## config.mk

```make
export PLATFORM = asap7
export DESIGN_NAME = hazard_forward_ctrl
export DESIGN_NICKNAME = d
export VERILOG_FILES = /design/src/rtl/hazard_forward_ctrl.sv
export SDC_FILE = /design/constraint.sdc
export NUM_CORES = 1
export LEC_CHECK = 0
export BUFFER_PORTS_ARGS = -buffer_cell BUFx2_ASAP7_75t_R
export CAP_MARGIN = 25
export CORE_UTILIZATION = 47
export CORNER = BC
export DETAILED_ROUTE_END_ITERATION = 12
export PLACE_DENSITY = 0.77
export SYNTH_ARGS = -nofsm -noshare
export SYNTH_HDL_FRONTEND = slang
export SYNTH_SLANG_ARGS = --single-unit
```

## constraint.sdc

```tcl
# times in ps, capacitances in fF
create_clock -name clk -period 164 [get_ports clk]
set_input_delay 8.2 -clock clk [delete_from_list [all_inputs] [get_ports clk]]
set_output_delay 8.2 -clock clk [all_outputs]
set_load 0.5 [all_outputs]
```

## src/rtl/hazard_forward_ctrl.sv

```systemverilog
// hazard_forward_ctrl: EX-stage operand forwarding selects and load-use stall control.
// The selects are computed in ID from the EX/MEM producers and registered, so they
// stay stable while the consumer sits in EX. A load feeding the next instruction
// stalls ID for LOAD_LAT cycles: the detection cycle plus LOAD_LAT-1 cycles in STALL.
// Optional build macro HAZARD_PERF_CNT_EN adds a saturating stall_cycles counter.
// Signal qualifiers: *_valid marks a real instruction in a stage. *_we and *_used
// only count when the matching *_valid is high. There is no ready/backpressure
// input; stall is the only backpressure this block produces.
module hazard_forward_ctrl #(
    parameter int REG_ADDR_W = 4,
    parameter int LOAD_LAT   = 1
) (
    input  logic                  clk,
    input  logic                  rst,
    input  logic                  flush,
    input  logic                  id_valid,
    input  logic [REG_ADDR_W-1:0] id_rs1,
    input  logic [REG_ADDR_W-1:0] id_rs2,
    input  logic                  id_rs1_used,
    input  logic                  id_rs2_used,
    input  logic                  ex_valid,
    input  logic                  ex_we,
    input  logic                  ex_is_load,
    input  logic [REG_ADDR_W-1:0] ex_rd,
    input  logic                  mem_valid,
    input  logic                  mem_we,
    input  logic [REG_ADDR_W-1:0] mem_rd,
    output logic [1:0]            fwd_a_sel,
    output logic [1:0]            fwd_b_sel,
    output logic                  stall,
    output logic                  bubble,
    output logic                  state_dbg
`ifdef HAZARD_PERF_CNT_EN
    ,
    output logic [31:0]           stall_cycles
`endif
);

    typedef enum logic {
        RUN   = 1'b0,
        STALL = 1'b1
    } state_t;

    // Remaining stall cycles after the detection cycle.
    localparam logic [2:0] LAT_M1 = 3'(LOAD_LAT - 1);

    localparam logic [1:0] SEL_RF  = 2'b00;
    localparam logic [1:0] SEL_WB  = 2'b01;
    localparam logic [1:0] SEL_MEM = 2'b10;

    state_t     state_q, state_d;
    logic [2:0] cnt_q, cnt_d;
    logic [1:0] sel_a_d, sel_b_d;
    logic [1:0] sel_a_calc, sel_b_calc;
    logic       ex_hit_a, ex_hit_b, mem_hit_a, mem_hit_b;
    logic       hazard;

    // Producer matches. Register 0 is hard-wired zero, so it is never forwarded.
    assign ex_hit_a  = ex_valid  & ex_we  & id_rs1_used & (ex_rd  == id_rs1) & (ex_rd  != '0);
    assign ex_hit_b  = ex_valid  & ex_we  & id_rs2_used & (ex_rd  == id_rs2) & (ex_rd  != '0);
    assign mem_hit_a = mem_valid & mem_we & id_rs1_used & (mem_rd == id_rs1) & (mem_rd != '0);
    assign mem_hit_b = mem_valid & mem_we & id_rs2_used & (mem_rd == id_rs2) & (mem_rd != '0);

    // The EX producer is the newest value, so it wins over MEM.
    assign sel_a_calc = ex_hit_a ? SEL_MEM : (mem_hit_a ? SEL_WB : SEL_RF);
    assign sel_b_calc = ex_hit_b ? SEL_MEM : (mem_hit_b ? SEL_WB : SEL_RF);

    // A load in EX cannot be forwarded yet, so the consumer has to wait.
    assign hazard = id_valid & ex_valid & ex_is_load & (ex_hit_a | ex_hit_b);

    assign state_dbg = state_q;

    // Next-state, stall counter, select update and stall/bubble outputs.
    always_comb begin
        state_d = state_q;
        cnt_d   = cnt_q;
        sel_a_d = fwd_a_sel;
        sel_b_d = fwd_b_sel;
        stall   = 1'b0;
        bubble  = 1'b0;
        if (flush) begin
            state_d = RUN;
            cnt_d   = '0;
            sel_a_d = SEL_RF;
            sel_b_d = SEL_RF;
        end else begin
            case (state_q)
                RUN: begin
                    if (hazard) begin
                        stall   = 1'b1;
                        bubble  = 1'b1;
                        cnt_d   = LAT_M1;
                        state_d = (LAT_M1 != 3'd0) ? STALL : RUN;
                    end else if (id_valid) begin
                        sel_a_d = sel_a_calc;
                        sel_b_d = sel_b_calc;
                    end else begin
                        sel_a_d = SEL_RF;
                        sel_b_d = SEL_RF;
                    end
                end
                STALL: begin
                    stall  = 1'b1;
                    bubble = 1'b1;
                    if (cnt_q <= 3'd1) begin
                        cnt_d   = '0;
                        state_d = RUN;
                    end else begin
                        cnt_d = cnt_q - 3'd1;
                    end
                end
                default: begin
                    state_d = RUN;
                    cnt_d   = '0;
                end
            endcase
        end
    end

    // State, counter and select registers.
    always_ff @(posedge clk) begin
        if (rst) begin
            state_q   <= RUN;
            cnt_q     <= '0;
            fwd_a_sel <= SEL_RF;
            fwd_b_sel <= SEL_RF;
        end else begin
            state_q   <= state_d;
            cnt_q     <= cnt_d;
            fwd_a_sel <= sel_a_d;
            fwd_b_sel <= sel_b_d;
        end
    end

`ifdef HAZARD_PERF_CNT_EN
    // Saturating count of stalled cycles; only reset clears it, flush does not.
    always_ff @(posedge clk) begin
        if (rst) begin
            stall_cycles <= '0;
        end else if (stall && (stall_cycles != 32'hFFFF_FFFF)) begin
            stall_cycles <= stall_cycles + 32'd1;
        end
    end
`endif

endmodule

```

After elaboration in Yosys (flattened, before gate mapping). Cells that the tools add are included.

Bits in registers: 8. Input port bits: 27. Output and inout bits: 7.

Multiplexer cells: 14. Magnitude comparators: 1. Eq/ne operators: 5. Reduce and logical (&&, ||, !) cells: 4. Bitwise operators: 20. Add/subtract/negate cells: 1.

Operators with widths (count): 1-bit bitwise AND (17); 4-bit == test (4); 2-bit two-way mux (4); 4-bit nonzero test (2); 3-bit two-way mux (2); 3-bit case mux with 2 select lines (1); 1-bit two-way mux (5); 1-bit case mux with 2 select lines (2); 3-bit by 1-bit less-or-equal comparator with 1-bit output, second input constant (1); 3-bit by 1-bit subtractor with 3-bit output, second input constant (1); 2-bit != test, second input constant (1); 1-bit NOT (2); 2-bit AND reduction (1); 2-bit OR reduction (1); 1-bit bitwise OR (1).

Depth between registers and ports, before layout. Gate-level depths: netlist (run 1).

Depth after elaboration: 9. Mapped depth: 6.

Worst setup path before layout (run 1). OpenSTA, ideal clock, no wires.

Path kind: input to register. From: input port ex_rd[2]. To: register fwd_a_sel[0]. Required time: 149.0 ps. Slack: 25.6 ps. Data arrival time: 123.4 ps. Stages: 5. Cells stage by stage: XNOR2x2 > AND5x1 > OA211x2 > OA211x2 > AO21x2.

Cells in the longest elaborated chain, start to end: 7.

RTL lines: from (decl) (line 24) `input logic [REG_ADDR_W-1:0] ex_rd,`; 4-bit == test (on tied branches) (line 59, 60); 1-bit bitwise AND (on tied branches) (2 in a row) (line 59, 60); 1-bit bitwise OR (line 69) `assign hazard = id_valid & ex_valid & ex_is_load & (ex_hit_a | ex_hit_b);`; 1-bit bitwise AND (line 69); 1-bit NOT (no line); 2-bit AND reduction (no line); to (signal assigned) (line 130) `fwd_a_sel <= sel_a_d;`; to (decl) (line 28) `output logic [1:0] fwd_a_sel,`.

Parallel ways exist; a longest one is shown, timed or not. A chain may end at the register's enable or synchronous reset.

Final worst setup path (run 1).
From: input port ex_rd[2]. To: output port bubble.

Cells in the longest elaborated chain, start to end: 8.

RTL lines: 4-bit == test (on tied branches) (line 59, 60); 1-bit bitwise AND (on tied branches) (2 in a row) (line 59, 60); 1-bit bitwise OR (*) (line 69); 1-bit bitwise AND (*) (line 69); 1-bit two-way mux (*) (line 89) `if (hazard) begin`; 1-bit case mux with 2 select lines (*) (line 87) `case (state_q)`; 1-bit two-way mux (*) (line 81) `if (flush) begin`; to (decl) (line 31) `output logic bubble,`.

Mark *: on every way between the ends. The rest lies on a longest branch, timed or not.

==> flow_metrics.env, run 1 <==
export IMPL_asyncSetResetFlopFracSynth=0
export IMPL_syn_avg_cell_area_um2=0.133
export IMPL_coreArea_um2=19.1
export IMPL_grt_remaining_overflow=0
export IMPL_path_clk_slew_ps=11
export IMPL_cts_repair_resized=0
export IMPL_worst_slew_pin_transition_ps=36.2
export IMPL_synth_top_area_cell="XNOR2x2_ASAP7_75t_R"
export IMPL_dpl_instance_area_um2=12.8
export IMPL_chipWidth_um=6.48
export IMPL_fin_skew_ps=1.20
export IMPL_syn_nets=98
export IMPL_antenna_left=0
export IMPL_worstPathMaxFanout=6
export IMPL_outcome="finished, final reports clean"
export IMPL_grt_max_degree=10
export IMPL_yosys_register_bits=8
export IMPL_timing_critical_path_arrival_ps=149
export IMPL_clock_tree_htree_level_count=1
export IMPL_n_antenna_cell=0
export IMPL_clk_insertion_delay_late_ps=28
export IMPL_via_count=818
export IMPL_timing_critical_path_to_type="output port"
export IMPL_critPathKind="in -> out"
export IMPL_vdd_ir_drop_max_mv=5.18
export IMPL_power_leakage_uw=0.00901
export IMPL_numClockSinks=8
export IMPL_cellPowerDensity_nw_per_um2=13500
export IMPL_dp_final_hpwl_um=194
export IMPL_dominantRegCellSynth="DFFHQNx1_ASAP7_75t_R"
export IMPL_start_util=0.493
export IMPL_clock_buffer_count_from_cts=3
export IMPL_hold_worst_slack_ps=1.39
export IMPL_slew_headroom=0.887
export IMPL_gp_congestion=0.501
export IMPL_drt_iter0_markers=35
export IMPL_cp_required_ps=156
export IMPL_unrepaired_setup_endpoints_after_global_routing="no"
export IMPL_routed_wl_um=213
export IMPL_maximum_buffer_depth_of_the_clock_tree=2
export IMPL_route_detailed_wl_per_inst_um=1.51
export IMPL_avgViaCountPerCell=5.80
export IMPL_ys_warn_count=1
export IMPL_min_period_over_period=0.960
export IMPL_synth_cell_types=22
export IMPL_design_area_um2=13.2
export IMPL_drtPass1Iterations=2
export IMPL_sequential_area_share_after_synthesis=0.247
export IMPL_max_clock_freq_mhz=6350
export IMPL_drive_above_1_share=0.670
export IMPL_ys_top_cells_by_area="XNOR2x2_ASAP7_75t_R (27%), DFFHQNx1_ASAP7_75t_R (25%), AND5x1_ASAP7_75t_R (8.7%), OA211x2_ASAP7_75t_R (6.2%), OA21x2_ASAP7_75t_R (5.4%)"
export IMPL_grt_pass1_vias=904
export IMPL_nets=138
export IMPL_mappedNetlistArea_um2=9.43
export IMPL_cap_viol_max_count=0
export IMPL_timing_final_max_slew_violations=0
export IMPL_track_usage=0.0662
export IMPL_synth_cells_most_frequent="XNOR2x2_ASAP7_75t_R (16), DFFHQNx1_ASAP7_75t_R (8), AND5x1_ASAP7_75t_R (7), INVx1_ASAP7_75t_R (7)"
export IMPL_grt_pass1_wl_um=352
export IMPL_layout_core_utilization=0.688
export IMPL_ctsRootBufferMaster="BUFx2_ASAP7_75t_R"
export IMPL_cts_tree="built"
export IMPL_critical_path_startpoint_type="primary input"
export IMPL_syn_to_final_growth_pct=39.4
export IMPL_yosys_cell_count_top_type="XNOR2x2_ASAP7_75t_R"
export IMPL_finalSetupViolations=0
export IMPL_finalSetupTns_ps=0
export IMPL_share_of_the_synthesized_area_in_the_top_cell_type=0.272
export IMPL_ioPinCount=34
export IMPL_buffer_ports_inserted=33
export IMPL_dieArea_um2=42.0
export IMPL_holdCritPathClass="in -> reg"
export IMPL_remaining_drc_errors=0
export IMPL_layout_min_cycle_time_ps=157
export IMPL_final_hold_violation_count=0
export IMPL_p_total_uw=177
export IMPL_synthCells=71
export IMPL_floorplan_die_height_um=6.48
export IMPL_cell_rows=16
==> stage by stage <==
step                      cells  setup WS, ps
final                       141          6.62
after global placement      136          5.43
after detailed placement    136          4.46
after global routing        141          1.79
after CTS                   141          6.69
after floorplan              71          25.6
==> cells in the final DEF, fill, tap and decap left out <==
cell,Yosys,routed
AND2x2_ASAP7_75t_R,1,1
XNOR2x2_ASAP7_75t_R,16,16
INVx1_ASAP7_75t_R,7,7
OA211x2_ASAP7_75t_R,5,5
OR4x1_ASAP7_75t_R,2,2
OR3x1_ASAP7_75t_R,2,2
NAND3x1_ASAP7_75t_R,1,1
DFFHQNx1_ASAP7_75t_R,8,8
AO21x1_ASAP7_75t_R,1,1
BUFx2_ASAP7_75t_R,1,38
NOR2x2_ASAP7_75t_R,1,1
OR2x2_ASAP7_75t_R,1,1
AND5x1_ASAP7_75t_R,7,7
OA21x2_ASAP7_75t_R,5,5
INVx2_ASAP7_75t_R,1,1
BUFx3_ASAP7_75t_R,0,1
NAND2x1_ASAP7_75t_R,2,2
AND3x2_ASAP7_75t_R,1,1
AO21x2_ASAP7_75t_R,2,2
NOR2x1_ASAP7_75t_R,2,2
AO22x2_ASAP7_75t_R,1,1
AND3x1_ASAP7_75t_R,3,3
AOI211x1_ASAP7_75t_R,1,1
==> flip-flops by register name, summed over array words and instances (netlist names) <==
name	count
fwd_a_sel	2
cnt_q	3
state_dbg	1
fwd_b_sel	2
==> final timing paths <==
check,cells past startpoint,slack (ps),startpoint,end
max,7,7,ex_rd[2],bubble
min,3,1,flush,cnt_q[1]$_SDFFE_PP0P_
max reg2reg,5,38,cnt_q[1]$_SDFFE_PP0P_,cnt_q[1]$_SDFFE_PP0P_
min reg2reg,1,46,cnt_q[0]$_SDFFE_PP0P_,cnt_q[0]$_SDFFE_PP0P_
==> layer usage <==
layer  vias to the layer above  track usage  routed length, µm
M1                         334            -                  -
M2                         412        0.107                 67
M3                          51        0.138                102
M4                          21       0.0250                 21
M5                           0       0.0564                 21
M6                           0            0                  0
M7                           -            0                  0
==> cell type report <==
| type | count | area (µm²) |
|---|---|---|
| Multi-Input combinational cell | 54 | 6.66 |
| Inverter | 8 | 0.365 |
| Tap cell | 32 | 0.933 |
| Fill cell | 112 | 5.98 |
| Clock buffer | 3 | 0.219 |
| Timing Repair Buffer | 36 | 2.64 |
| Sequential cell | 8 | 2.33 |
==> logic make-up (layout without fill, tap and decap cells) <==
| family | Yosys count | in the layout | share of synthesized area |
|---|---|---|---|
| compound gates | 15 | 15 | 0.181 |
| xor+xnor | 16 | 16 | 0.272 |
| buf+inv | 9 | 47 | 0.0464 |
| flops | 8 | 8 | 0.247 |
| simple gates | 23 | 23 | 0.253 |
==> what timing repair did <==
item,CTS,global route
hold endpoints to repair,1,0
hold buffers,2,0
setup buffers,0,0
==> where the power goes <==
part / internal, µW / total (µW) / switching (µW)
combinational: 35.1 / 54.0 / 18.8
clock: 24.5 / 49.5 / 25.0
sequential: 73.8 / 73.8 / 0.0135
==> worst max-delay path, cell delays in order <==
cell	delay, ps
BUFx2_ASAP7_75t_R	14
XNOR2x2_ASAP7_75t_R	21
AND5x1_ASAP7_75t_R	34
OA211x2_ASAP7_75t_R	31
NOR2x2_ASAP7_75t_R	14
NOR2x1_ASAP7_75t_R	11
BUFx2_ASAP7_75t_R	14
No activity file was read; power rests on OpenSTA's default activity.
==> inputs of run 2 (changes only) <==
- SETUP_SLACK_MARGIN: not set -> 50.0
==> flow_metrics.env, run 2 (synthesized netlist as in run 1, its figures left out) <==
export IMPL_start_util=0.493
export IMPL_holdPathStages=3
export IMPL_timing_reg2reg_setup_slack_ps=44
export IMPL_syn_to_final_growth_pct=61.5
export IMPL_routed_wl_um=242
export IMPL_critical_path_startpoint_type="primary input"
export IMPL_vdd_ir_drop_max_mv=4.05
export IMPL_p_comb_frac=0.347
export IMPL_clock_buffer_count_from_cts=3
export IMPL_timing_critical_path_arrival_ps=130
export IMPL_track_usage=0.0739
export IMPL_cts_tree="built"
export IMPL_cpPeakStageDelay_ps=30
export IMPL_drtPass1Iterations=2
export IMPL_floorplan_die_height_um=6.48
export IMPL_worstPathMaxFanout=2
export IMPL_cell_rows=16
export IMPL_dieArea_um2=42.0
export IMPL_ioPinCount=34
export IMPL_n_antenna_cell=0
export IMPL_numPlacedInstances=136
export IMPL_cp_required_ps=156
export IMPL_holdCritPathClass="in -> reg"
export IMPL_unrepaired_setup_endpoints_after_global_routing="yes"
export IMPL_avgViaCountPerCell=5.87
export IMPL_cp_slowest_cell="AND5x2_ASAP7_75t_R"
export IMPL_antenna_left=0
export IMPL_p_clk_frac=0.264
export IMPL_grt_pass1_wl_um=389
export IMPL_worst_slew_pin_transition_ps=35.7
export IMPL_numClockSinks=8
export IMPL_hold_path_endpoint="cnt_q[1]$_SDFFE_PP0P_"
export IMPL_timing_rr_end="cnt_q[0]$_SDFFE_PP0P_"
export IMPL_grt_max_degree=9
export IMPL_remaining_drc_errors=0
export IMPL_clk_insertion_delay_late_ps=28
export IMPL_grt_pass1_vias=932
export IMPL_final_hold_violation_count=0
export IMPL_mostFrequentLayoutCell="BUFx2_ASAP7_75t_R"
export IMPL_power_net_switching_uw=47.0
export IMPL_timing_critical_path_to_type="output port"
export IMPL_route_detailed_wl_per_inst_um=1.61
export IMPL_reg_to_reg_critical_path_startpoint="state_dbg$_SDFF_PP0_"
export IMPL_critPathKind="in -> out"
export IMPL_outcome="finished, final reports clean"
export IMPL_slew_headroom=0.889
export IMPL_clock_tree_htree_level_count=1
export IMPL_fin_skew_ps=1.54
export IMPL_finalSetupViolations=0
export IMPL_min_period_over_period=0.840
export IMPL_grt_remaining_overflow=0
export IMPL_r2r_worst_path_cells=4
export IMPL_finalSetupTns_ps=0
export IMPL_drive_above_1_share=0.712
export IMPL_fillerInstances=86
export IMPL_hold_path_startpoint="flush"
export IMPL_swShare=0.248
export IMPL_power_leakage_uw=0.0114
export IMPL_final_instance_count_excl_fill=150
export IMPL_buffer_ports_inserted=33
export IMPL_cp_buffers_inverters=2
export IMPL_layout_common_cells="BUFx2_ASAP7_75t_R (25), XNOR2x2_ASAP7_75t_R (16), BUFx3_ASAP7_75t_R (13)"
export IMPL_ctsRootBufferMaster="BUFx2_ASAP7_75t_R"
export IMPL_timing_final_max_slew_violations=0
export IMPL_via_count=881
export IMPL_coreArea_um2=19.1
export IMPL_cap_viol_max_count=0
export IMPL_nets=147
export IMPL_largest_reg_flops=3
export IMPL_drt_iter0_markers=9
export IMPL_power_frac_seq=0.389
export IMPL_dp_final_hpwl_um=179
export IMPL_gp_congestion=0.503
export IMPL_cellPowerDensity_nw_per_um2=12500
export IMPL_largest_register="cnt_q"
export IMPL_worstPathCellList="BUFx4f > XNOR2x2 > AND5x2 > OA211x2 > NOR2x2 > NOR2x1 > BUFx3"
export IMPL_layout_min_cycle_time_ps=138
export IMPL_chipWidth_um=6.48
export IMPL_maximum_buffer_depth_of_the_clock_tree=2
export IMPL_max_clock_freq_mhz=7260
export IMPL_reg_top3="cnt_q: 3 flops, fwd_a_sel: 2 flops, fwd_b_sel: 2 flops"
export IMPL_worst_path_top_cell_family_by_delay="simple AND/OR/NAND/NOR gates"
export IMPL_power_report_internal_total_uw=143
export IMPL_path_clk_slew_ps=12
## run 2: power by group through the flow
stage | Sequential [µW] | Combinational (µW) | Clock, µW
after floorplan | 76.1 | 31.3 | 0
after global placement | 76.1 | 55.0 | 0
after detailed placement | 76.1 | 55.5 | 0
after CTS | 73.8 | 63.6 | 49.4
after global routing | 73.8 | 68.0 | 52.7
final | 73.8 | 65.8 | 50.1
## run 2: worst max path at each step
stage | slack [ps] | cells after the start | from | to
6_report | 26 | 7 | id_rs2[0] | bubble
5_1_grt | 23 | 7 | id_rs1[2] | bubble
4_1_cts | 29 | 7 | id_rs1[2] | bubble
3_5_place_dp | 8 | 6 | ex_rd[0] | fwd_a_sel[0]$_SDFFE_PP0P_
3_3_place_gp | 10 | 6 | ex_rd[0] | fwd_a_sel[0]$_SDFFE_PP0P_
2_1_floorplan | 28 | 5 | ex_rd[1] | fwd_b_sel[0]$_SDFFE_PP0P_
## run 2: what timing repair did
action | CTS | global route
pin swaps | 11 | 10
hold buffers | 2 | 1
hold endpoints to repair | 1 | 1
resized for setup | 23 | 8
endpoints found under the setup margin | 10 | 11
cloned | 0 | 0
setup buffers | 7 | 1
## run 2: layout make-up
class | instances | area [µm²] | share of cell area
Sequential cell | 8 | 2.33 | 0.153
Clock buffer | 3 | 0.219 | 0.0144
Tap cell | 32 | 0.933 | 0.0612
Multi-Input combinational cell | 54 | 7.01 | 0.460
Inverter | 8 | 0.365 | 0.0239
Timing Repair Buffer | 45 | 4.37 | 0.287
## run 2: through the flow
step	hold WS [ps]	instance area, µm²	total power [µW]	util	setup WS, ps
floorplan	3.46	9.78	107	-	27.6
global placement	18.4	13.1	131	0.687	9.61
detailed placement	19.4	13.1	132	0.687	8.16
CTS	0.687	14.9	187	0.777	29.1
global route	1.55	15.2	194	0.796	23.1
finish	1.58	15.2	190	0.796	26.2
## run 2: per-layer routing
metal  part of all wire  wire length, µm  GRT usage
M2                 0.31               74      0.121
M3                 0.51              124      0.157
M4                0.083               20     0.0280
M5                0.095               23     0.0564
M6                    0                0          0
M7                    0                0          0
## run 2: worst reg2reg max path, delay by kind of cell, from the launching register on
| family | cells | stage delay, ps |
|---|---|---|
| DFF | 1 | 42 |
| AOI/OAI and AO/OA | 2 | 47 |
| buffers and inverters | 2 | 29 |
==> inputs of run 3 (changes only) <==
- CORE_UTILIZATION: 47 -> 42
- PLACE_DENSITY: 0.77 -> 0.72
- clock period: 164 -> 114 ps (I/O delays scaled with it)
==> flow_metrics.env, run 3 (synthesized netlist as in run 1, its figures left out) <==
export IMPL_outcome="finished with violations"
export IMPL_violations="negative setup slack"
export IMPL_finalSetupTns_ps=-98.3
export IMPL_power_frac_seq=0.378
export IMPL_cell_rows=17
export IMPL_power_leakage_uw=0.0123
export IMPL_vdd_ir_drop_max_mv=8.34
export IMPL_drtPass1Iterations=2
export IMPL_m4WireLength_um=19
export IMPL_critPathKind="in -> out"
export IMPL_via_count=901
export IMPL_remaining_drc_errors=0
export IMPL_dr_wl_m3_um=116
export IMPL_buffer_ports_inserted=33
export IMPL_layout_core_utilization=0.753
export IMPL_avgViaCountPerCell=5.56
export IMPL_dieArea_um2=45.4
export IMPL_drive_above_1_share=0.734
export IMPL_grt_pass1_wl_um=379
export IMPL_worstPathMaxFanout=3
export IMPL_timing_critical_path_arrival_ps=125
export IMPL_cp_slowest_cell="AND5x2_ASAP7_75t_R"
export IMPL_n_antenna_cell=0
export IMPL_power_report_internal_total_uw=214
export IMPL_holdCritPathClass="in -> reg"
export IMPL_cp_buffers_inverters=2
export IMPL_finalSetupViolations=10
export IMPL_slew_headroom=0.934
export IMPL_hold_worst_slack_ps=1.74
export IMPL_grt_pass1_vias=958
export IMPL_clk_insertion_delay_late_ps=27
export IMPL_cp_required_ps=108
export IMPL_final_critical_path_setup_slack_ps=-16.3
export IMPL_clock_buffer_count_from_cts=3
export IMPL_p_comb_frac=0.375
export IMPL_mostFrequentLayoutCell="BUFx3_ASAP7_75t_R"
export IMPL_track_usage=0.0686
export IMPL_fillerInstances=103
export IMPL_worst_path_top_cell_family_by_delay="simple AND/OR/NAND/NOR gates"
export IMPL_m2Wirelength_um=72
export IMPL_cpPeakStageDelay_ps=31
export IMPL_power_net_switching_uw=67.2
export IMPL_max_clock_freq_mhz=7670
export IMPL_worstPathCellList="BUFx12f > XNOR2x2 > AND5x2 > OA211x2 > NOR2x2 > NOR2x1 > BUFx3"
export IMPL_layout_min_cycle_time_ps=130
export IMPL_worst_slew_pin_transition_ps=21.2
export IMPL_critical_path_startpoint_type="primary input"
export IMPL_largest_register="cnt_q"
export IMPL_layout_common_cells="BUFx3_ASAP7_75t_R (28), BUFx2_ASAP7_75t_R (20), XNOR2x2_ASAP7_75t_R (16)"
export IMPL_path_clk_slew_ps=10
export IMPL_clock_tree_htree_level_count=1
export IMPL_coreArea_um2=21.6
export IMPL_ctsRootBufferMaster="BUFx2_ASAP7_75t_R"
export IMPL_maximum_buffer_depth_of_the_clock_tree=2
export IMPL_chipWidth_um=6.74
export IMPL_reg_top3="cnt_q: 3 flops, fwd_a_sel: 2 flops, fwd_b_sel: 2 flops"
export IMPL_largest_reg_flops=3
export IMPL_timing_critical_path_to_type="output port"
export IMPL_grt_max_degree=9
export IMPL_dp_final_hpwl_um=193
export IMPL_final_instance_count_excl_fill=162
export IMPL_cellPowerDensity_nw_per_um2=17300
export IMPL_cap_viol_max_count=0
export IMPL_drt_iter0_markers=13
export IMPL_nets=157
export IMPL_gp_congestion=0.503
export IMPL_cts_tree="built"
export IMPL_ioPinCount=34
export IMPL_min_period_over_period=1.14
export IMPL_start_util=0.437
export IMPL_numClockSinks=8
export IMPL_floorplan_die_height_um=6.74
export IMPL_syn_to_final_growth_pct=72.2
export IMPL_swShare=0.239
export IMPL_timing_final_max_slew_violations=0
export IMPL_final_hold_violation_count=0
export IMPL_fin_skew_ps=1.43
export IMPL_antenna_left=0
export IMPL_grt_remaining_overflow=0
export IMPL_route_detailed_wl_per_inst_um=1.39
export IMPL_placement_setup_worst_slack_ps=-37.4
export IMPL_routed_wl_um=225
export IMPL_p_clk_frac=0.247
export IMPL_numPlacedInstances=152
export IMPL_unrepaired_setup_endpoints_after_global_routing="yes"
[run 3: changes by cell type in the layout (fill, tap and decap cells not counted)]
cell | previous run | this run
BUFx3_ASAP7_75t_R | 13 | 28
BUFx2_ASAP7_75t_R | 25 | 20
[run 3: final cells by class]
class	instances	area [µm²]	share of cell area
multi-input combinational	54	7.01	0.432
sequential	8	2.33	0.144
inverter	8	0.365	0.0224
timing repair buffer	55	5.32	0.328
clock buffer	3	0.219	0.0135
tap	34	0.991	0.0610
[run 3: path summary, 6_finish.rpt]
kind	startpoint	end	slack (ps)	cells past startpoint
setup / recovery	ex_rd[0]	bubble	-16	7
hold / removal	flush	fwd_b_sel[1]$_SDFFE_PP0P_	2	3
setup reg to reg	state_dbg$_SDFF_PP0_	cnt_q[0]$_SDFFE_PP0P_	-5	4
hold reg to reg	cnt_q[0]$_SDFFE_PP0P_	cnt_q[0]$_SDFFE_PP0P_	45	1
[run 3: worst min-delay path, delay by kind of cell]
kind,cells,cell delay (ps)
AOI/OAI and AO/OA,1,13
buffers and inverters,1,11
and+or+nand+nor,1,10
[run 3: layer usage]
metal,share of wire,up-vias,GRT usage
M6,0,0,0
M3,0.52,49,0.147
M1,-,372,-
M5,0.076,0,0.0408
M7,0,-,0
M2,0.32,459,0.118
M4,0.084,21,0.0292
[run 3: through the flow]
| stage | power (µW) | cell area (µm²) |
|---|---|---|
| after floorplan | 154 | 9.78 |
| after CTS | 278 | 15.8 |
| after global routing | 289 | 16.2 |
| after detailed placement | 203 | 14.5 |
| after global placement | 202 | 14.5 |
| final | 281 | 16.2 |
[run 3: power groups by stage]
stage	Combinational, µW	Sequential (µW)	Clock (µW)
after global routing	109	106	74.7
final	105	106	69.4
after floorplan	45.0	109	0
after CTS	101	106	70.6
after detailed placement	93.1	109	0
after global placement	92.4	109	0
[run 3: timing repair]
| item | 4_1_cts | 5_1_grt |
|---|---|---|
| hold buffers | 2 | 0 |
| resized for setup | 24 | 8 |
| cloned | 0 | 0 |
| pin swaps | 10 | 10 |
| endpoints found under the setup margin | 15 | 15 |
| setup buffers | 4 | 1 |
| hold endpoints to repair | 1 | 0 |
